The PDK used here is ASAP7 with modified .lib files: the timing, capacitance and power values were changed, while the .lef, .gds and wire RC files are unchanged. All results below are for the modified .lib, and differ from what the original PDK gives.

### config.mk
export PLATFORM = asap7
export DESIGN_NAME = md_issue_ctrl
export DESIGN_NICKNAME = d
export VERILOG_FILES = /design/src/rtl/md_issue_ctrl_pkg.sv /design/src/rtl/md_issue_ctrl_lat_counter.sv /design/src/rtl/md_issue_ctrl.sv
export SDC_FILE = /design/constraint.sdc
export NUM_CORES = 1
export LEC_CHECK = 0
export BUFFER_PORTS_ARGS = -buffer_cell BUFx2_ASAP7_75t_R
export CORE_MARGIN = 1
export CORE_UTILIZATION = 30
export CORNER = WC
export CTS_CLUSTER_DIAMETER = 15
export DETAILED_ROUTE_END_ITERATION = 12
export GPL_TIMING_DRIVEN = 0
export HOLD_SLACK_MARGIN = 10.0
export PLACE_DENSITY_LB_ADDON = 0.25
export SLEW_MARGIN = 30
export SYNTH_ARGS = -nofsm -noshare
export SYNTH_HDL_FRONTEND = slang
export SYNTH_SLANG_ARGS = --single-unit
export WC_NLDM_LIB_FILES = /design/modified/asap7sc7p5t_AO_RVT_SS_nldm_211120.lib /design/modified/asap7sc7p5t_INVBUF_RVT_SS_nldm_220122.lib /design/modified/asap7sc7p5t_OA_RVT_SS_nldm_211120.lib /design/modified/asap7sc7p5t_SIMPLE_RVT_SS_nldm_211120.lib /design/modified/asap7sc7p5t_SEQ_RVT_SS_nldm_220123.lib
### constraint.sdc
# times in ps, capacitances in fF
create_clock -name clk -period 1090 [get_ports clk]
set_clock_uncertainty 10 [all_clocks]
set_input_delay 54.5 -clock clk [delete_from_list [all_inputs] [get_ports clk]]
set_output_delay 54.5 -clock clk [all_outputs]
set_load 1 [all_outputs]
### src/rtl/md_issue_ctrl_pkg.sv
// Shared encodings and defaults for the multiply/divide issue controller.
// Command, unit-op and controller-state types live here.
package md_issue_ctrl_pkg;

  localparam int MUL_LAT_DEF = 4;
  localparam int DIV_LAT_DEF = 9;
  localparam int CNT_W       = 4;

  typedef enum logic [3:0] {
    CMD_NONE  = 4'd0,
    CMD_MULTU = 4'd1,
    CMD_MULT  = 4'd2,
    CMD_DIVU  = 4'd3,
    CMD_DIV   = 4'd4,
    CMD_MFHI  = 4'd5,
    CMD_MFLO  = 4'd6,
    CMD_MTHI  = 4'd7,
    CMD_MTLO  = 4'd8
  } md_cmd_e;

  typedef enum logic [1:0] {
    OP_MULTU = 2'b00,
    OP_MULT  = 2'b01,
    OP_DIVU  = 2'b10,
    OP_DIV   = 2'b11
  } md_op_e;

  typedef enum logic [1:0] {
    ST_IDLE     = 2'd0,
    ST_MUL_WAIT = 2'd1,
    ST_DIV_WAIT = 2'd2
  } md_state_e;

  function automatic md_op_e cmd2op(
    input md_cmd_e c
  );
    md_op_e op;
    case (c)
      CMD_MULT: op = OP_MULT;
      CMD_DIVU: op = OP_DIVU;
      CMD_DIV:  op = OP_DIV;
      default:  op = OP_MULTU;
    endcase
    return op;
  endfunction

endpackage

### src/rtl/md_issue_ctrl_lat_counter.sv
// Latency countdown: load, decrement while nonzero,
// and flags for "at zero" and "reaches zero this edge".
module md_lat_counter
  import md_issue_ctrl_pkg::*;
(
  input  logic             clk,
  input  logic             i_rst_n,
  input  logic             i_load,
  input  logic [CNT_W-1:0] i_load_val,
  input  logic             i_dec,
  output logic             o_zero,
  output logic             o_last
);

  logic [CNT_W-1:0] r_cnt;

  always_ff @(posedge clk) begin
    if (!i_rst_n) begin
      r_cnt <= '0;
    end else if (i_load) begin
      r_cnt <= i_load_val;
    end else if (i_dec && (r_cnt != '0)) begin
      r_cnt <= r_cnt - 1'b1;
    end
  end

  assign o_zero = (r_cnt == '0);
  assign o_last = (r_cnt == CNT_W'(1));

endmodule

### src/rtl/md_issue_ctrl.sv
// E-stage issue/stall control for the multiply/divide unit.
// Holds MD commands while a prior op is in flight.
module md_issue_ctrl
  import md_issue_ctrl_pkg::*;
#(
  parameter int MUL_LAT = MUL_LAT_DEF,
  parameter int DIV_LAT = DIV_LAT_DEF
) (
  input  logic        clk,
  input  logic        reset,
  input  logic        e_valid,
  input  logic        e_flush,
  input  logic [3:0]  e_cmd,
  input  logic [31:0] rs_val,
  input  logic [31:0] rt_val,
  input  logic        md_busy,
  input  logic [31:0] md_hi,
  input  logic [31:0] md_lo,
  output logic        md_start,
  output logic [1:0]  md_op,
  output logic [31:0] md_a,
  output logic [31:0] md_b,
  output logic [31:0] md_wd,
  output logic        md_mthi,
  output logic        md_mtlo,
  output logic        stall,
  output logic [31:0] mf_data,
  output logic        mf_valid,
  output logic [15:0] stall_cnt
);

  md_state_e        r_state;
  md_state_e        w_next;
  md_cmd_e          w_cmd;
  logic             w_md_class;
  logic             w_stall;
  logic             w_go;
  logic             w_is_mul;
  logic             w_is_div;
  logic             w_load;
  logic [CNT_W-1:0] w_load_val;
  logic             w_dec;
  logic             w_zero;
  logic             w_last;
  logic             w_done;
  logic [15:0]      r_stall_cnt;

  assign w_cmd = md_cmd_e'(e_cmd);

  assign w_is_mul = (w_cmd == CMD_MULT)
                  | (w_cmd == CMD_MULTU);
  assign w_is_div = (w_cmd == CMD_DIV)
                  | (w_cmd == CMD_DIVU);

  // Reset masks the command so every strobe is quiet.
  assign w_md_class = reset & e_valid & ~e_flush
                    & (w_cmd != CMD_NONE);

  assign w_stall = w_md_class
                 & ((r_state != ST_IDLE) | md_busy);
  assign w_go    = w_md_class & ~w_stall;
  assign stall   = w_stall;

  assign md_a  = rs_val;
  assign md_b  = rt_val;
  assign md_wd = rs_val;

  // Leave WAIT on the edge the count reaches zero,
  // but only once the unit itself is idle.
  assign w_done = w_zero | w_last;
  assign w_dec  = (r_state != ST_IDLE);

  md_lat_counter u_cnt (
    .clk        (clk),
    .i_rst_n    (reset),
    .i_load     (w_load),
    .i_load_val (w_load_val),
    .i_dec      (w_dec),
    .o_zero     (w_zero),
    .o_last     (w_last)
  );

  always_ff @(posedge clk) begin
    if (!reset) begin
      r_state <= ST_IDLE;
    end else begin
      r_state <= w_next;
    end
  end

  always_comb begin
    w_next     = r_state;
    w_load     = 1'b0;
    w_load_val = '0;
    case (r_state)
      ST_IDLE: begin
        if (w_go && w_is_mul) begin
          w_next     = ST_MUL_WAIT;
          w_load     = 1'b1;
          w_load_val = CNT_W'(MUL_LAT);
        end else if (w_go && w_is_div) begin
          w_next     = ST_DIV_WAIT;
          w_load     = 1'b1;
          w_load_val = CNT_W'(DIV_LAT);
        end
      end
      ST_MUL_WAIT,
      ST_DIV_WAIT: begin
        if (w_done && !md_busy) begin
          w_next = ST_IDLE;
        end
      end
      default: w_next = ST_IDLE;
    endcase
  end

  always_comb begin
    md_start = 1'b0;
    md_op    = OP_MULTU;
    md_mthi  = 1'b0;
    md_mtlo  = 1'b0;
    mf_valid = 1'b0;
    mf_data  = '0;
    if (w_go) begin
      unique case (1'b1)
        w_is_mul,
        w_is_div: begin
          md_start = 1'b1;
          md_op    = cmd2op(w_cmd);
        end
        (w_cmd == CMD_MTHI): md_mthi = 1'b1;
        (w_cmd == CMD_MTLO): md_mtlo = 1'b1;
        (w_cmd == CMD_MFHI): begin
          mf_valid = 1'b1;
          mf_data  = md_hi;
        end
        (w_cmd == CMD_MFLO): begin
          mf_valid = 1'b1;
          mf_data  = md_lo;
        end
        default: ;
      endcase
    end
  end

  always_ff @(posedge clk) begin
    if (!reset) begin
      r_stall_cnt <= '0;
    end else if (w_stall && (r_stall_cnt != 16'hFFFF)) begin
      r_stall_cnt <= r_stall_cnt + 16'd1;
    end
  end

  assign stall_cnt = r_stall_cnt;

endmodule

### asap7_excerpts/config.mk
# Some lines of asap7/config.mk
# The design's config.mk overrides what is set with ?=.
export DONT_USE_CELLS          = *x1p*_ASAP7* *xp*_ASAP7*
export DONT_USE_CELLS          += SDF* ICG*
export IO_PLACER_H             ?= M4
export IO_PLACER_V             ?= M5
export MIN_ROUTING_LAYER       ?= M2
export MIN_CLK_ROUTING_LAYER   ?= M4
export MAX_ROUTING_LAYER       ?= M7
### asap7_excerpts/tech.lef
# Some lines of asap7/lef/asap7_tech_1x_201209.lef
LAYER M1
  TYPE ROUTING ;
  DIRECTION VERTICAL ;
  PITCH 0.036 ;
  WIDTH 0.018 ;
END M1
LAYER M2
  TYPE ROUTING ;
  DIRECTION HORIZONTAL ;
  WIDTH 0.018 ;
  PITCH 0.045 0.036 ;
END M2
LAYER M3
  TYPE ROUTING ;
  DIRECTION VERTICAL ;
  PITCH 0.036 ;
  WIDTH 0.018 ;
END M3
LAYER M4
  TYPE ROUTING ;
  DIRECTION HORIZONTAL ;
  PITCH 0.048 ;
  WIDTH 0.024 ;
END M4
LAYER M5
  TYPE ROUTING ;
  DIRECTION VERTICAL ;
  PITCH 0.048 ;
  WIDTH 0.024 ;
END M5
LAYER M6
  TYPE ROUTING ;
  DIRECTION HORIZONTAL ;
  PITCH 0.064 ;
  WIDTH 0.032 ;
END M6
LAYER M7
  TYPE ROUTING ;
  DIRECTION VERTICAL ;
  PITCH 0.064 ;
  WIDTH 0.032 ;
  TYPE ROUTING ;
  DIRECTION VERTICAL ;
END M7
# Some lines of asap7/lef/asap7sc7p5t_28_R_1x_220121a.lef
SITE asap7sc7p5t
  CLASS CORE ;
  SIZE 0.054 BY 0.270 ;
END asap7sc7p5t
### asap7_excerpts/setRC.tcl
# Some lines of asap7/setRC.tcl
# kohm/um and fF/um, for estimates until the routed wires are extracted.
set_layer_rc -layer M2 -resistance 4.62311E-02 -capacitance 1.84542E-01
set_layer_rc -layer M3 -resistance 3.63251E-02 -capacitance 1.53955E-01
set_layer_rc -layer M4 -resistance 2.03083E-02 -capacitance 1.89434E-01
set_layer_rc -layer M5 -resistance 1.93005E-02 -capacitance 1.71593E-01
set_layer_rc -layer M6 -resistance 1.18619E-02 -capacitance 1.76146E-01
set_layer_rc -layer M7 -resistance 1.25311E-02 -capacitance 1.47030E-01
set_wire_rc -signal -resistance 3.23151E-02 -capacitance 1.73323E-01
set_wire_rc -clock -resistance 5.13971E-02 -capacitance 1.44549E-01
### asap7_excerpts/modified/cells.lib
/* modified .lib (not the original values) */
/* Excerpt of the modified library that the flow read. Cells: for some kinds of gate, the type with
   the most total area after synthesis of the first run. It also covers part of the worst setup path
   after layout of the first run. Delay tables are given for some arcs of that path, cut to the rows
   and columns near its slews and loads. The other tables are samples, cut to their first index
   points. All files have the units and conditions of the first. Other cells, attributes and tables
   are omitted. */
/* /design/modified/asap7sc7p5t_AO_RVT_SS_nldm_211120.lib (modified) */
library (asap7sc7p5t_AO_RVT_SS_nldm_211120) {
  delay_model : table_lookup;
  capacitive_load_unit (1,ff);
  leakage_power_unit : "1pW";
  time_unit : "1ps";
  voltage_unit : "1V";
  input_threshold_pct_fall : 50;
  input_threshold_pct_rise : 50;
  nom_voltage : 0.63;
  output_threshold_pct_fall : 50;
  output_threshold_pct_rise : 50;
  slew_lower_threshold_pct_fall : 10;
  slew_lower_threshold_pct_rise : 10;
  slew_upper_threshold_pct_fall : 90;
  slew_upper_threshold_pct_rise : 90;
  lu_table_template (delay_template_7x7_x1) {
    variable_1 : input_net_transition;
    variable_2 : total_output_net_capacitance;
  }
  power_lut_template (power_template_7x7_x1) {
    variable_1 : input_transition_time;
    variable_2 : total_output_net_capacitance;
  }
  cell (AO22x1_ASAP7_75t_R) {
    area : 0.13122;
    leakage_power () {
      value : 1072.19;
    }
    pin (Y) {
      direction : output;
      function : "(A1 * A2) + (B1 * B2)";
      timing () {
        related_pin : "A1";
        timing_sense : positive_unate;
        timing_type : combinational;
        cell_rise (delay_template_7x7_x1) {
          index_1 ("5, 10");
          index_2 ("0.72, 1.44, 2.88");
          values ( \
            "31.5862, 37.4692, 47.8383", \
            "32.9918, 38.8744, 49.2406" \
          );
        }
      }
      internal_power () {
        related_pin : "B2";
        when : "(!A1 * !A2 * B1)";
        rise_power (power_template_7x7_x1) {
          index_1 ("5, 10, 20");
          index_2 ("0.72, 1.44, 2.88");
          values ( \
            "0.100014, 0.103745, 0.106975", \
            "0.0981254, 0.101628, 0.10491", \
            "0.0948486, 0.0978541, 0.101125" \
          );
        }
      }
    }
    pin (A1) {
      direction : input;
      capacitance : 0.375208;
    }
    pin (A2) {
      direction : input;
      capacitance : 0.411133;
    }
    pin (B1) {
      direction : input;
      capacitance : 0.399395;
    }
    pin (B2) {
      direction : input;
      capacitance : 0.427011;
    }
  }
}
/* /design/modified/asap7sc7p5t_INVBUF_RVT_SS_nldm_220122.lib (modified) */
library (asap7sc7p5t_INVBUF_RVT_SS_nldm_211120) {
  lu_table_template (delay_template_7x7_x1) {
    variable_1 : input_net_transition;
    variable_2 : total_output_net_capacitance;
  }
  power_lut_template (power_template_7x7_x1) {
    variable_1 : input_transition_time;
    variable_2 : total_output_net_capacitance;
  }
  cell (BUFx2_ASAP7_75t_R) {
    area : 0.0729;
    leakage_power () {
      value : 1584.16;
    }
    pin (Y) {
      direction : output;
      function : "A";
      timing () {
        related_pin : "A";
        timing_sense : positive_unate;
        timing_type : combinational;
        cell_rise (delay_template_7x7_x1) {
          index_1 ("10, 20, 40");
          index_2 ("1.44, 2.88, 5.76");
          values ( \
            "28.6716, 34.4719, 44.8936", \
            "32.5877, 38.3357, 48.8755", \
            "40.0052, 45.7755, 56.3251" \
          );
        }
      }
      internal_power () {
        related_pin : "A";
        rise_power (power_template_7x7_x1) {
          index_1 ("5, 10, 20");
          index_2 ("1.44, 2.88");
          values ( \
            "0.123241, 0.128854", \
            "0.121537, 0.126962", \
            "0.117788, 0.122386" \
          );
        }
      }
    }
    pin (A) {
      direction : input;
      capacitance : 0.43559;
    }
  }
  cell (BUFx3_ASAP7_75t_R) {
    area : 0.08748;
    pin (Y) {
      direction : output;
      function : "A";
      timing () {
        related_pin : "A";
        timing_sense : positive_unate;
        timing_type : combinational;
        cell_rise (delay_template_7x7_x1) {
          index_1 ("40, 80, 160");
          index_2 ("2.88, 5.76, 11.52");
          values ( \
            "41.0119, 48.2764, 62.0536", \
            "51.7567, 59.2132, 73.0956", \
            "66.8787, 74.5775, 88.4004" \
          );
        }
      }
    }
    pin (A) {
      direction : input;
      capacitance : 0.505428;
    }
  }
  cell (INVx1_ASAP7_75t_R) {
    area : 0.04374;
    leakage_power () {
      value : 657.657;
    }
    pin (Y) {
      direction : output;
      function : "!A";
      timing () {
        related_pin : "A";
        timing_sense : negative_unate;
        timing_type : combinational;
        cell_rise (delay_template_7x7_x1) {
          index_1 ("5, 10");
          index_2 ("0.72, 1.44");
          values ( \
            "9.93603, 14.6233", \
            "11.7055, 16.4251" \
          );
        }
      }
    }
    pin (A) {
      direction : input;
      capacitance : 0.480376;
    }
  }
}
/* /design/modified/asap7sc7p5t_OA_RVT_SS_nldm_211120.lib (modified) */
library (asap7sc7p5t_OA_RVT_SS_nldm_211120) {
  lu_table_template (delay_template_7x7_x1) {
    variable_1 : input_net_transition;
    variable_2 : total_output_net_capacitance;
  }
  cell (OA211x2_ASAP7_75t_R) {
    area : 0.11664;
    leakage_power () {
      value : 2918.14;
    }
    pin (Y) {
      direction : output;
      function : "(A1 * B * C) + (A2 * B * C)";
      timing () {
        related_pin : "A1";
        timing_sense : positive_unate;
        timing_type : combinational;
        cell_rise (delay_template_7x7_x1) {
          index_1 ("5, 10, 20");
          index_2 ("1.44, 2.88");
          values ( \
            "34.0505, 39.9226", \
            "35.2993, 41.1569", \
            "37.9644, 43.8392" \
          );
        }
      }
    }
    pin (A1) {
      direction : input;
      capacitance : 0.389165;
    }
    pin (A2) {
      direction : input;
      capacitance : 0.414007;
    }
    pin (B) {
      direction : input;
      capacitance : 0.31385;
    }
    pin (C) {
      direction : input;
      capacitance : 0.322634;
    }
  }
}
/* /design/modified/asap7sc7p5t_SIMPLE_RVT_SS_nldm_211120.lib (modified) */
library (asap7sc7p5t_SIMPLE_RVT_SS_nldm_211120) {
  lu_table_template (delay_template_7x7_x1) {
    variable_1 : input_net_transition;
    variable_2 : total_output_net_capacitance;
  }
  cell (AND2x2_ASAP7_75t_R) {
    area : 0.08748;
    leakage_power () {
      value : 2868.24;
    }
    pin (Y) {
      direction : output;
      function : "(A * B)";
      timing () {
        related_pin : "A";
        timing_sense : positive_unate;
        timing_type : combinational;
        cell_rise (delay_template_7x7_x1) {
          index_1 ("20, 40, 80");
          index_2 ("1.44, 2.88");
          values ( \
            "39.5062, 46.4117", \
            "45.4459, 52.2655", \
            "54.6296, 61.7576" \
          );
        }
      }
    }
    pin (A) {
      direction : input;
      capacitance : 0.425121;
    }
    pin (B) {
      direction : input;
      capacitance : 0.465869;
    }
  }
  cell (MAJx2_ASAP7_75t_R) {
    area : 0.13122;
    leakage_power () {
      value : 1910.36;
    }
    pin (Y) {
      direction : output;
      function : "(A * B) + (A * C) + (B * C)";
      timing () {
        related_pin : "A";
        timing_sense : positive_unate;
        timing_type : combinational;
        cell_rise (delay_template_7x7_x1) {
          index_1 ("5, 10, 20");
          index_2 ("1.44, 2.88");
          values ( \
            "21.5628, 25.5677", \
            "22.6001, 26.5938", \
            "24.7741, 28.759" \
          );
        }
      }
    }
    pin (A) {
      direction : input;
      capacitance : 0.472498;
    }
    pin (B) {
      direction : input;
      capacitance : 0.889296;
    }
    pin (C) {
      direction : input;
      capacitance : 0.750228;
    }
  }
  cell (NAND2x1_ASAP7_75t_R) {
    area : 0.08748;
    leakage_power () {
      value : 846.517;
    }
    pin (Y) {
      direction : output;
      function : "(!A) + (!B)";
      timing () {
        related_pin : "A";
        timing_sense : negative_unate;
        timing_type : combinational;
        cell_rise (delay_template_7x7_x1) {
          index_1 ("5, 10, 20");
          index_2 ("0.72, 1.44, 2.88");
          values ( \
            "10.2654, 13.5204, 19.8933", \
            "11.393, 14.676, 21.0753", \
            "13.8191, 17.0821, 23.4817" \
          );
        }
      }
    }
    pin (A) {
      direction : input;
      capacitance : 0.924899;
    }
    pin (B) {
      direction : input;
      capacitance : 0.924444;
    }
  }
  cell (NOR2x1_ASAP7_75t_R) {
    area : 0.08748;
    leakage_power () {
      value : 1541.88;
    }
    pin (Y) {
      direction : output;
      function : "(!A * !B)";
      timing () {
        related_pin : "A";
        timing_sense : negative_unate;
        timing_type : combinational;
        cell_rise (delay_template_7x7_x1) {
          index_1 ("5, 10, 20");
          index_2 ("0.72, 1.44, 2.88");
          values ( \
            "17.4309, 23.2435, 34.7419", \
            "19.471, 25.3267, 36.8724", \
            "23.0027, 28.9023, 40.5181" \
          );
        }
      }
    }
    pin (A) {
      direction : input;
      capacitance : 0.808576;
    }
    pin (B) {
      direction : input;
      capacitance : 0.821862;
    }
  }
  cell (OR3x1_ASAP7_75t_R) {
    area : 0.08748;
    leakage_power () {
      value : 853.235;
    }
    pin (Y) {
      direction : output;
      function : "(A) + (B) + (C)";
      timing () {
        related_pin : "A";
        timing_sense : positive_unate;
        timing_type : combinational;
        cell_rise (delay_template_7x7_x1) {
          index_1 ("5, 10, 20");
          index_2 ("0.72, 1.44");
          values ( \
            "13.4756, 16.8894", \
            "14.6972, 18.1278", \
            "17.1335, 20.5459" \
          );
        }
      }
    }
    pin (A) {
      direction : input;
      capacitance : 0.604097;
    }
    pin (B) {
      direction : input;
      capacitance : 0.561993;
    }
    pin (C) {
      direction : input;
      capacitance : 0.562566;
    }
  }
  cell (XOR2x2_ASAP7_75t_R) {
    area : 0.16038;
    leakage_power () {
      value : 3192.78;
    }
    pin (Y) {
      direction : output;
      function : "(A * !B) + (!A * B)";
      timing () {
        related_pin : "A";
        timing_sense : positive_unate;
        timing_type : combinational;
        when : "!B";
        cell_rise (delay_template_7x7_x1) {
          index_1 ("5, 10");
          index_2 ("1.44, 2.88, 5.76");
          values ( \
            "32.7206, 38.7684, 49.1889", \
            "34.1634, 40.1983, 50.6114" \
          );
        }
      }
    }
    pin (A) {
      direction : input;
      capacitance : 0.821837;
    }
    pin (B) {
      direction : input;
      capacitance : 0.874121;
    }
  }
}
/* /design/modified/asap7sc7p5t_SEQ_RVT_SS_nldm_220123.lib (modified) */
library (asap7sc7p5t_SEQ_RVT_SS_nldm_220123) {
  lu_table_template (delay_template_7x7) {
    variable_1 : input_net_transition;
    variable_2 : total_output_net_capacitance;
  }
  power_lut_template (passive_power_template_7x1) {
    variable_1 : input_transition_time;
  }
  cell (DFFHQNx1_ASAP7_75t_R) {
    area : 0.2916;
    leakage_power () {
      value : 3337.13;
    }
    pin (QN) {
      direction : output;
      function : "IQN";
      timing () {
        related_pin : "CLK";
        timing_sense : non_unate;
        timing_type : rising_edge;
        cell_rise (delay_template_7x7) {
          index_1 ("20, 40, 80, 160");
          index_2 ("2.88, 5.76");
          values ( \
            "116.266, 142.238", \
            "124.627, 150.595", \
            "137.374, 163.344", \
            "155.458, 181.437" \
          );
        }
      }
    }
    pin (CLK) {
      direction : input;
      capacitance : 0.522566;
      internal_power () {
        when : "(!D * !QN)";
        fall_power (passive_power_template_7x1) {
          index_1 ("5, 10, 20");
          values ( \
            "0.509971, 0.507595, 0.502965" \
          );
        }
      }
    }
    pin (D) {
      direction : input;
      capacitance : 0.613929;
    }
    ff (IQN,IQNN) {
      clocked_on : "CLK";
      next_state : "!D";
    }
  }
}
Results with the modified .lib:
# == Yosys cells after proc, flatten, opt, wreduce, memory -nomap -nowiden ==
# Cells that the tools add are included.
# word_totals
reg_bits,22
inputBits,137
output_inout_bits,151
word_cells,71
# op_classes
addsub,2
n_eq_ne,14
n_mux,25
bitwise,11
n_reduce_logical,16
# op_table
operator,n
$pmux 32 s2,1
$mux 32,1
$mux 4,5
$add 16x1->16 const B,1
$eq 4x3->1 const B,4
$ne 16x16->1 const B,1
$mux 1,11
$mux 2,5
$eq 4x1->1 const B,2
$eq 4x2->1 const B,2
$reduce_bool 4->1,2
$pmux 2 s3,1
$reduce_or 2->1,3
$and 1x1->1,5
$logic_and 1x1->1,5
$eq 4x4->1 const B,1
$logic_not 4->1,1
$or 1x1->1,4
$pmux 2 s2,1
$reduce_bool 2->1,2
$sub 4x1->4 const B,1
$ne 3x3->1 const B,1
$eq 2x1->1 const B,1
$eq 2x2->1 const B,1
5 further kinds,6

# == Depth between registers and ports, before layout ==
# Gate-level depths: netlist of the first run.
# depth
word_depth,11
mapped_depth,8
mapped_depth_nobuf,5

# == Cells and area by module ==
# From an unflattened synthesis of the first run, not the netlist that was laid out.
# hier_totals
cells_unflattened,348
hier_area_um2,36.479
# modules_own_cells
mod,n_inst,cells_per_inst,area_each_um2,seq_area_each_um2
md_issue_ctrl,1,319,32.499,5.249
md_lat_counter,1,29,3.980,1.166

# == Worst setup path after synthesis of the first run ==
# No wires, ideal clock.
# synth_path
kind,register -> output
startpoint,register r_state[1]
endpoint,output mf_data[10]
arrival_time_ps,398.9
required_ps,1025.5
setup_slack_ps,626.6
stages_incl_launch_ff,6
n_path_buf,2
path_cell_list,DFFHQNx1 AND2x2 AND5x1 BUFx3 BUFx2 AND2x2
# synth_between
elab_chain_len,6
# synth_rtl
element,line,source
from (decl),md_issue_ctrl.sv:32,md_state_e r_state;
from (signal assigned),md_issue_ctrl.sv:87,r_state <= w_next;
$reduce_bool 2->1,md_issue_ctrl.sv:60,& ((r_state != ST_IDLE) | md_busy);
$or 1x1->1,md_issue_ctrl.sv:60,
$and 1x1->1,md_issue_ctrl.sv:60,
$not 1->1,md_issue_ctrl.sv:61,assign w_go = w_md_class & ~w_stall;
$and 1x1->1,md_issue_ctrl.sv:61,
$mux 32,md_issue_ctrl.sv:124,if (w_go) begin
to (decl),md_issue_ctrl.sv:27,"output logic [31:0] mf_data,"
# Every way passes these cells.

# == Worst setup path in the final report of the first run ==
# layout_path
startpoint,register r_state[1]
endpoint,output mf_data[24]
# The elaborated chain is that of the path after synthesis.

# == Use of the excerpt's cells after synthesis of the first run ==
# synth_cell_usage
cell,n,total_area_um2
BUFx2,113,8.238
DFFHQNx1,22,6.415
AO22x1,32,4.199
AND2x2,38,3.324
INVx1,28,1.225
OA211x2,9,1.050
NOR2x1,10,0.875
OR3x1,8,0.700
NAND2x1,5,0.437
XOR2x2,2,0.321
BUFx3,3,0.262
MAJx2,1,0.131
types not in the excerpt (20),60,6.969
all cells,331,34.146

# == Cell delays on the worst setup path of the routed design of the first run ==
# Loads are pin plus wire capacitance. Wire resistance can move a delay away from a plain table lookup.
# layout_path_start
kind,register -> output
launch_clock_arrival_ps,85.7
# layout_path_arcs
cell,pins,edge_in_out,input_wire_delay_ps,input_slew_ps,fanout,load_fF,arc_delay_ps
DFFHQNx1,CLK -> QN,rise -> rise,0.0,46.2,4,3.76,134.3
AND2x2,B -> Y,rise -> rise,0.5,88.8,6,3.44,70.2
AND5x1,C -> Y,rise -> rise,0.3,42.1,3,2.41,91.7
BUFx3,A -> Y,rise -> rise,0.2,58.8,10,5.69,52.9
BUFx2,A -> Y,rise -> rise,1.0,37.9,10,5.49,54.2
AND2x2,A -> Y,rise -> rise,0.7,50.3,1,0.74,44.4
BUFx2,A -> Y,rise -> rise,0.1,17.4,1,1.17,30.5
# layout_capture
arrival_time_ps,566.6
required_ps,1025.5
setup_slack_ps,458.9

Results with the modified .lib:
==> results of run 1 <==
[per-layer routing]
layer	wire (microns)	track usage, %	share of wire, %
M7	0	0	0
M6	0	0	0
M2	387	16.2	34
M3	461	14.5	40
M5	128	4.64	11
M4	167	4.74	15
[layout make-up]
type | instances | area, sq um | share of cell area, %
buffer | 118 | 8.79 | 16.6
clock buffer | 3 | 0.306 | 0.578
clock inverter | 1 | 0.102 | 0.193
inverter | 28 | 1.22 | 2.31
multi-input combinational | 163 | 17.7 | 33.5
sequential | 22 | 6.42 | 12.1
tap | 78 | 2.27 | 4.30
timing repair buffer | 221 | 16.1 | 30.4
[worst max-delay path by stage]
stage / slack, ps / to
3_3_place_gp: 570 / mf_data[9]
3_5_place_dp: 568 / mf_data[9]
4_1_cts: 463 / mf_data[9]
2_1_floorplan: 627 / mf_data[10]
5_1_grt: 444 / mf_data[10]
6_report: 459 / mf_data[24]
[stage by stage]
stage | instances | utilization [%] | instance area (sq um)
finish | 634 | 47.3 | 52.9
global route | 634 | 47.3 | 52.9
CTS | 634 | 47.3 | 52.9
detailed placement | 630 | 46.9 | 52.5
global placement | 630 | 46.9 | 52.5
floorplan | 331 | - | 34.1
[kinds of logic after synthesis]
logic type / after synthesis / synth area share [%]
AO/OA/AOI/OAI: 71 / 26.1
flip-flops: 22 / 18.8
adder cells (fa/ha/maj): 1 / 0.384
buffers and inverters: 146 / 29.3
AND/OR/NAND/NOR: 88 / 24.0
XOR/XNOR: 3 / 1.41
[sequential cells by signal, summed over array words and instances, names as in the netlist]
name,flops
u_cnt.r_cnt,4
stall_cnt,16
r_state,2
[where the power goes]
part,switching (mW),total [mW],internal (mW)
clock network,0.00688,0.0108,0.00393
logic,0.00625,0.0178,0.0109
registers,0.000138,0.0214,0.0213
total,0.0133,0.0500,0.0360
[cell usage in the layout (no fill, tap or decap), types with 2 or more instances in the layout]
| cell | netlist | layout |
|---|---|---|
| AND5x1 | 2 | 2 |
| OAI21x1 | 5 | 5 |
| BUFx6f | 2 | 2 |
| OR4x1 | 5 | 5 |
| OR2x2 | 3 | 3 |
| BUFx4 | 0 | 3 |
| INVx1 | 28 | 28 |
| OR3x1 | 8 | 8 |
| NOR2x1 | 10 | 10 |
| AO21x1 | 8 | 8 |
| AOI211x1 | 6 | 6 |
| BUFx2 | 113 | 334 |
| OA211x2 | 9 | 9 |
| NOR2x2 | 2 | 2 |
| OA21x2 | 5 | 5 |
| AO221x1 | 2 | 2 |
| AND4x1 | 4 | 4 |
| AND3x1 | 8 | 8 |
| NAND2x1 | 5 | 5 |
| XOR2x2 | 2 | 2 |
| BUFx3 | 3 | 3 |
| AND2x2 | 38 | 38 |
| DFFHQNx1 | 22 | 22 |
| AO22x1 | 32 | 32 |
[worst reg2reg max path, stage delays in order, from the launching register on]
cell and delay, ps:
DFFHQNx1 135, AND2x2 72, AND2x2 49, AOI211x1 55, BUFx6f 58, AO21x1 32
OA211x2 36, BUFx6f 25
[cells in the mapped netlist (all sizes together)]
| library cell | n | area share (%) |
|---|---|---|
| AND2 | 38 | 9.7 |
| AND3 | 8 | 2.0 |
| AND4 | 4 | 1.2 |
| AND5 | 2 | 0.68 |
| AO21 | 9 | 2.3 |
| AO22 | 32 | 12 |
| AO221 | 2 | 0.85 |
| AO32 | 1 | 0.34 |
| AOI21 | 1 | 0.34 |
| AOI211 | 6 | 3.1 |
| AOI221 | 1 | 0.60 |
| BUF | 118 | 26 |
| DFFHQN | 22 | 19 |
| INV | 28 | 3.6 |
| MAJ | 1 | 0.38 |
| NAND2 | 5 | 1.3 |
| NAND3 | 1 | 0.47 |
| NOR2 | 12 | 3.4 |
| NOR3 | 1 | 0.47 |
| OA21 | 5 | 1.5 |
| OA211 | 9 | 3.1 |
| OAI21 | 5 | 1.7 |
| OR2 | 3 | 0.77 |
| OR3 | 8 | 2.0 |
| OR4 | 6 | 1.8 |
| XNOR2 | 1 | 0.47 |
| XOR2 | 2 | 0.94 |
==> flow_metrics.py, run 1 <==
metrics = {
    "clocking": {
        "insertion_delay_ps": 87,
        "clk_pin_slew_ps": 46,
        "clockBufferDepth": 2,
        "cts_root_buf": "BUFx4",
        "cts_sinks": 22,
        "htreeDepth": 1,
        "cts_buffers": 3,
        "cts_resized": 0,
        "hold_buffers": 0,
        "cts_tree": "built",
        "cts_setup_buffers": 0,
    },
    "logic_synthesis": {
        "ys_seq_area_share_pct": 18.8,
        "ys_seq_elements": 22,
        "synth_nets": 468,
        "syn_inst": 331,
        "netlist_area_sq_um": 34.1,
        "ys_warn_count": 1,
        "synthDistinctLibCells": 32,
        "syn_avg_cell_area_sq_um": 0.103,
    },
    "outcome": {
        "outcome": "finished, final reports clean",
    },
    "critical_path": {
        "arrival_ps": 567,
        "worst-path-stages": 6,
        "crit_type": "reg -> out",
        "critical_path.cell_chain": "AND2x2, AND5x1, BUFx3, BUFx2, AND2x2, BUFx2",
        "cp_num_buf_inv": 3,
        "critPathMaxFanout": 10,
        "r2r_end": "stall_cnt[2]",
        "cp_slowest_stage_delay_ps": 134,
        "r2r_cells": 7,
        "r2r-start": "r_state[1]",
        "startpoint": "r_state[1]",
        "crit_family": "simple AND/OR/NAND/NOR gates",
        "critical_path_required_ps": 1026,
        "start_kind": "register",
        "crit_path_end_kind": "output port",
        "r2r_slack_ps": 600,
        "critical_path.slowest_cell": "DFFHQNx1",
    },
    "pwr": {
        "ir_worst_vdd_mv": 0.448,
        "leakage_nw": 699,
        "power.density_mw_per_mm2": 945,
        "power_uw": 50.0,
    },
    "die": {
        "ios": 288,
        "die_w_microns": 12.7,
        "die_height_microns": 12.7,
        "rows": 39,
        "die_area_sq_um": 160,
        "initial_utilization_pct": 30.5,
        "core_sq_um": 112,
    },
    "drt": {
        "first_iter_violations": 27,
        "firstDrtPassIters": 2,
        "post-route-drc-count": 0,
        "drt-wirelength-per-cell_microns": 1.81,
        "wirelength_microns": 1150,
        "vias": 3707,
        "via_per_inst": 5.85,
        "ant_nets": 0,
    },
    "grt": {
        "grt_max_degree": 14,
        "grt_pass1_vias": 3570,
        "track_usage_pct": 8.08,
        "grt_pass1_wl_microns": 1720,
        "overflow": 0,
    },
    "placement": {
        "io_buffers": 221,
        "gp_routability_congestion": 0.540,
        "place_ws_ps": 568,
        "dp.final_hpwl_microns": 1020,
    },
    "final_layout": {
        "syn_to_final_growth_pct": 55.0,
        "drive_gt1_share_pct": 73.0,
        "num-fill-cells": 634,
        "layout.nets": 694,
        "antenna_cells": 0,
    },
    "sta": {
        "worst_hold_slack_ps": 37.4,
        "fin_setup_tns_ps": 0,
        "finalSetupViolations": 0,
        "hold_viol_final": 0,
        "setup_slack_ps": 459,
        "fmax_mhz": 1580,
        "relSlewSlack_pct": 60.6,
        "min_period_over_period_pct": 57.9,
        "finalCriticalPeriod_ps": 631,
        "worst_slew_pin_slew_ps": 126,
        "rsz0062_at_grt": "false",
        "final_max_slew_viol_count": 0,
    },
    "flow_run": {
        "drv_cap": 0,
    },
    "worst_hold_path": {
        "hp-start": "e_cmd[2]",
        "min_path_cells": 4,
        "holdPathEnd": "r_state[0]",
        "worst_hold_path_type": "in -> reg",
    },
}
Note: power is estimated with default switching activity, not from simulation.
==> run 2, diff against run 1 <==
clock period = 610 ps   (was 1090 ps; I/O delays follow)
Results with the modified .lib:
==> flow_metrics.py, run 2 (synthesis results as in run 1) <==
metrics = {
    "sta": {
        "finalCriticalPeriod_ps": 587,
        "finalSetupViolations": 0,
        "worst_slew_pin_slew_ps": 127,
        "final_max_slew_viol_count": 0,
        "fin_setup_tns_ps": 0,
        "min_period_over_period_pct": 96.2,
        "fmax_mhz": 1700,
        "relSlewSlack_pct": 60.3,
        "rsz0062_at_grt": "false",
        "hold_viol_final": 0,
    },
    "placement": {
        "dp.cells": 630,
        "dp.final_hpwl_microns": 1020,
        "io_buffers": 221,
        "gp_routability_congestion": 0.540,
    },
    "drt": {
        "wirelength_microns": 1150,
        "top_layer_used": "M5",
        "vias": 3717,
        "wl_m2_microns": 387,
        "wl_m4_microns": 165,
        "ant_nets": 0,
        "wl_m3_microns": 463,
        "via_per_inst": 5.84,
        "post-route-drc-count": 0,
        "firstDrtPassIters": 2,
        "first_iter_violations": 23,
        "drt-wirelength-per-cell_microns": 1.80,
    },
    "final_layout": {
        "largest_reg_flops": 16,
        "fin_cells": 636,
        "final_common_cell": "BUFx2",
        "drive_gt1_share_pct": 73.1,
        "layout_common_cells": "334 x BUFx2, 37 x AND2x2, 32 x AO22x1, 28 x INVx1, 22 x DFFHQNx1",
        "layout.nets": 696,
        "postLayoutCoreUtil_pct": 47.5,
        "num-fill-cells": 636,
        "antenna_cells": 0,
        "syn_to_final_growth_pct": 55.7,
    },
    "worst_hold_path": {
        "worst_hold_path_type": "in -> reg",
    },
    "critical_path": {
        "cp_slowest_stage_delay_ps": 130,
        "arrival_ps": 546,
        "start_kind": "register",
        "critical_path.cell_chain": "AND2x4, AND5x1, BUFx3, BUFx2, AND2x2, BUFx2",
        "critical_path_required_ps": 570,
        "critPathMaxFanout": 10,
        "cp_common_cell": "BUFx2",
        "critical_path.slowest_cell": "DFFHQNx1",
        "crit_type": "reg -> out",
        "crit_path_end_kind": "output port",
    },
    "die": {
        "die_height_microns": 12.7,
        "die_w_microns": 12.7,
        "initial_utilization_pct": 30.5,
        "ios": 288,
        "die_area_sq_um": 160,
        "rows": 39,
        "core_sq_um": 112,
    },
    "clocking": {
        "htreeDepth": 1,
        "cts_root_buf": "BUFx4",
        "hold_buffers": 0,
        "cts_buffers": 3,
        "insertion_delay_ps": 87,
        "clockBufferDepth": 2,
        "clk_pin_slew_ps": 46,
        "cts_tree": "built",
        "cts_sinks": 22,
    },
    "grt": {
        "overflow": 0,
        "grt_pass1_wl_microns": 1720,
        "grt_max_degree": 14,
        "grt_pass1_vias": 3570,
        "track_usage_pct": 8.08,
    },
    "pwr": {
        "comb_power_share_pct": 35.3,
        "internal_power_uw": 64.5,
        "p_clk_share_pct": 21.7,
        "power.density_mw_per_mm2": 1670,
        "switching_power_uw": 23.7,
        "pwr-share-seq_pct": 43.1,
        "leakage_nw": 705,
        "ir_worst_vdd_mv": 0.800,
        "switching_share_pct": 26.6,
    },
    "outcome": {
        "outcome": "finished, final reports clean",
    },
    "flow_run": {
        "drv_cap": 0,
    },
}
[run 2: path summary, 6_finish.rpt]
kind | cells past startpoint | end | from | slack, ps
min reg2reg | 1 | stall_cnt[12] | stall_cnt[12] | 100
min | 4 | r_state[0] | e_cmd[2] | 13
max reg2reg | 7 | stall_cnt[2] | stall_cnt[0] | 137
max | 6 | mf_data[24] | r_state[1] | 23
[run 2: layout make-up]
type / instances / area [sq um] / share of cell area (%)
clock inverter: 1 / 0.102 / 0.192
buffer: 118 / 8.79 / 16.5
sequential: 22 / 6.42 / 12.1
multi-input combinational: 163 / 17.8 / 33.4
tap: 78 / 2.27 / 4.28
timing repair buffer: 223 / 16.3 / 30.6
inverter: 28 / 1.22 / 2.30
clock buffer: 3 / 0.306 / 0.576
[run 2: metrics by stage]
stage | area (sq um) | power, mW | hold WS, ps | setup WS (ps)
final | 53.2 | 0.0889 | 13.1 | 23.2
after global routing | 53.2 | 0.0920 | 13.9 | 5.65
after CTS | 52.9 | 0.0896 | 12.6 | 6.53
after detailed placement | 52.5 | 0.0715 | 99.0 | 112
after global placement | 52.5 | 0.0712 | 99.1 | 114
after floorplan | 34.1 | 0.0566 | 59.1 | 164
[run 2: per-layer routing]
metal | global-route usage (%) | up-vias
M7 | 0 | -
M6 | 0 | 0
M5 | 4.64 | 0
M4 | 4.74 | 167
M3 | 14.5 | 371
M2 | 16.2 | 1708
M1 | - | 1471
[run 2: critical path, delay by kind of cell (launching register included)]
kind / cells / cell delay [ps]
flops: 1 / 130
buf+inv: 3 / 137
simple gates: 3 / 190
[run 2: power groups by stage]
stage                     clock network, mW  logic (mW)  registers, mW
after floorplan                           0      0.0167         0.0400
after global placement                    0      0.0313         0.0400
after detailed placement                  0      0.0315         0.0400
after CTS                            0.0197      0.0316         0.0383
after global routing                 0.0206      0.0331         0.0383
final                                0.0193      0.0313         0.0383
[run 2: repair_timing]
action | in CTS | in global routing
setup endpoints to repair | 0 | 30
resized for setup | 0 | 1
setup buffers | 0 | 2
==> run 3, diff against run 2 <==
PLACE_DENSITY_LB_ADDON = 0.3   (was 0.25)
Results with the modified .lib:
==> flow_metrics.py, run 3 (synthesis results as in run 1) <==
metrics = {
    "grt": {
        "track_usage_pct": 8.03,
        "grt_pass1_vias": 3594,
        "grt_pass1_wl_microns": 1720,
        "overflow": 0,
        "grt_max_degree": 13,
    },
    "final_layout": {
        "layout_common_cells": "334 x BUFx2, 37 x AND2x2, 32 x AO22x1, 28 x INVx1, 22 x DFFHQNx1",
        "syn_to_final_growth_pct": 56.0,
        "postLayoutCoreUtil_pct": 47.6,
        "drive_gt1_share_pct": 73.1,
        "layout.nets": 696,
        "largest_reg_flops": 16,
        "antenna_cells": 0,
        "final_common_cell": "BUFx2",
    },
    "pwr": {
        "pwr-share-seq_pct": 41.4,
        "ir_worst_vdd_mv": 0.769,
        "p_clk_share_pct": 24.5,
        "power.density_mw_per_mm2": 1730,
        "comb_power_share_pct": 34.1,
        "leakage_nw": 707,
        "internal_power_uw": 68.6,
        "switching_power_uw": 23.1,
        "switching_share_pct": 25.0,
    },
    "critical_path": {
        "crit_path_end_kind": "output port",
        "r2r-start": "r_state[0]",
        "arrival_ps": 543,
        "startpoint": "r_state[0]",
        "r2r_cells": 7,
        "r2r_slack_ps": 136,
        "r2r_end": "stall_cnt[2]",
        "critPathMaxFanout": 10,
        "crit_end": "mf_data[7]",
        "start_kind": "register",
        "crit_type": "reg -> out",
        "critical_path_required_ps": 570,
    },
    "die": {
        "die_w_microns": 12.7,
        "ios": 288,
        "core_sq_um": 112,
        "initial_utilization_pct": 30.5,
        "die_area_sq_um": 160,
        "rows": 39,
        "die_height_microns": 12.7,
    },
    "clocking": {
        "clockBufferDepth": 2,
        "cts_sinks": 22,
        "htreeDepth": 1,
        "cts_tree": "built",
        "clk_pin_slew_ps": 43,
        "hold_buffers": 0,
        "insertion_delay_ps": 86,
        "cts_buffers": 3,
        "cts_root_buf": "BUFx4",
    },
    "outcome": {
        "outcome": "finished, final reports clean",
    },
    "drt": {
        "vias": 3806,
        "via_per_inst": 5.98,
        "post-route-drc-count": 0,
        "wirelength_microns": 1150,
        "firstDrtPassIters": 3,
        "ant_nets": 0,
        "drt-wirelength-per-cell_microns": 1.81,
        "first_iter_violations": 47,
    },
    "flow_run": {
        "drv_cap": 0,
    },
    "sta": {
        "rsz0062_at_grt": "false",
        "fin_setup_tns_ps": 0,
        "fmax_mhz": 1710,
        "relSlewSlack_pct": 61.7,
        "final_max_slew_viol_count": 0,
        "finalCriticalPeriod_ps": 583,
        "finalSetupViolations": 0,
        "min_period_over_period_pct": 95.6,
        "worst_slew_pin_slew_ps": 123,
        "hold_viol_final": 0,
    },
    "placement": {
        "dp.final_hpwl_microns": 1020,
        "gp_routability_congestion": 0.534,
        "io_buffers": 221,
    },
    "worst_hold_path": {
        "min_path_cells": 4,
        "worst_hold_path_type": "in -> reg",
    },
}
run 3: cell type report:
| type | count | area [sq um] |
|---|---|---|
| fill | 604 | 58.7 |
| inverter | 28 | 1.22 |
| tap | 78 | 2.27 |
| buffer | 118 | 8.79 |
| timing repair buffer | 223 | 16.3 |
| clock buffer | 4 | 0.510 |
| sequential | 22 | 6.42 |
| multi-input combinational | 163 | 17.8 |
run 3: power groups by stage:
stage          Clock (mW)  Combinational (mW)  Sequential [mW]
2_1_floorplan           0              0.0167           0.0400
3_3_place_gp            0              0.0313           0.0400
3_5_place_dp            0              0.0316           0.0400
4_1_cts            0.0229              0.0317           0.0383
5_1_grt            0.0238              0.0331           0.0383
6_report           0.0226              0.0315           0.0383
run 3: how the worst min path moves through the flow:
stage	start	end	slack, ps
floorplan	reset	stall_cnt[6]	59
global placement	rs_val[12]	md_a[12]	99
detailed placement	rs_val[26]	md_a[26]	99
CTS	e_cmd[3]	r_state[0]	15
global route	reset	stall_cnt[8]	18
finish	e_cmd[3]	r_state[0]	15
run 3: critical path: stages (launching register included):
cell and delay (ps):
DFFHQNx1 131, AND2x4 55, AND5x1 88, BUFx3 53, BUFx2 54, AND2x2 43, BUFx2 32
run 3: through the flow:
stage | hold slack (ps) | power, mW | cells | setup WS (ps) | instance area [sq um]
finish | 15.5 | 0.0924 | 636 | 26.7 | 53.3
floorplan | 59.1 | 0.0566 | 331 | 164 | 34.1
detailed placement | 99.0 | 0.0716 | 630 | 113 | 52.5
global route | 17.9 | 0.0953 | 636 | 6.00 | 53.3
global placement | 99.1 | 0.0713 | 630 | 118 | 52.5
CTS | 15.1 | 0.0929 | 634 | 9.93 | 53.0
run 3: metal layers:
layer	vias to the layer above	routed length (microns)	GRT usage, %
M7	-	0	0
M6	0	0	0
M5	0	131	4.97
M4	168	153	4.12
M3	378	468	14.4
M2	1789	398	16.4
M1	1471	-	-
run 3: timing repair:
action,4_1_cts,5_1_grt
setup buffers,0,2
endpoints found under the setup margin,0,30
gates resized for setup,0,1
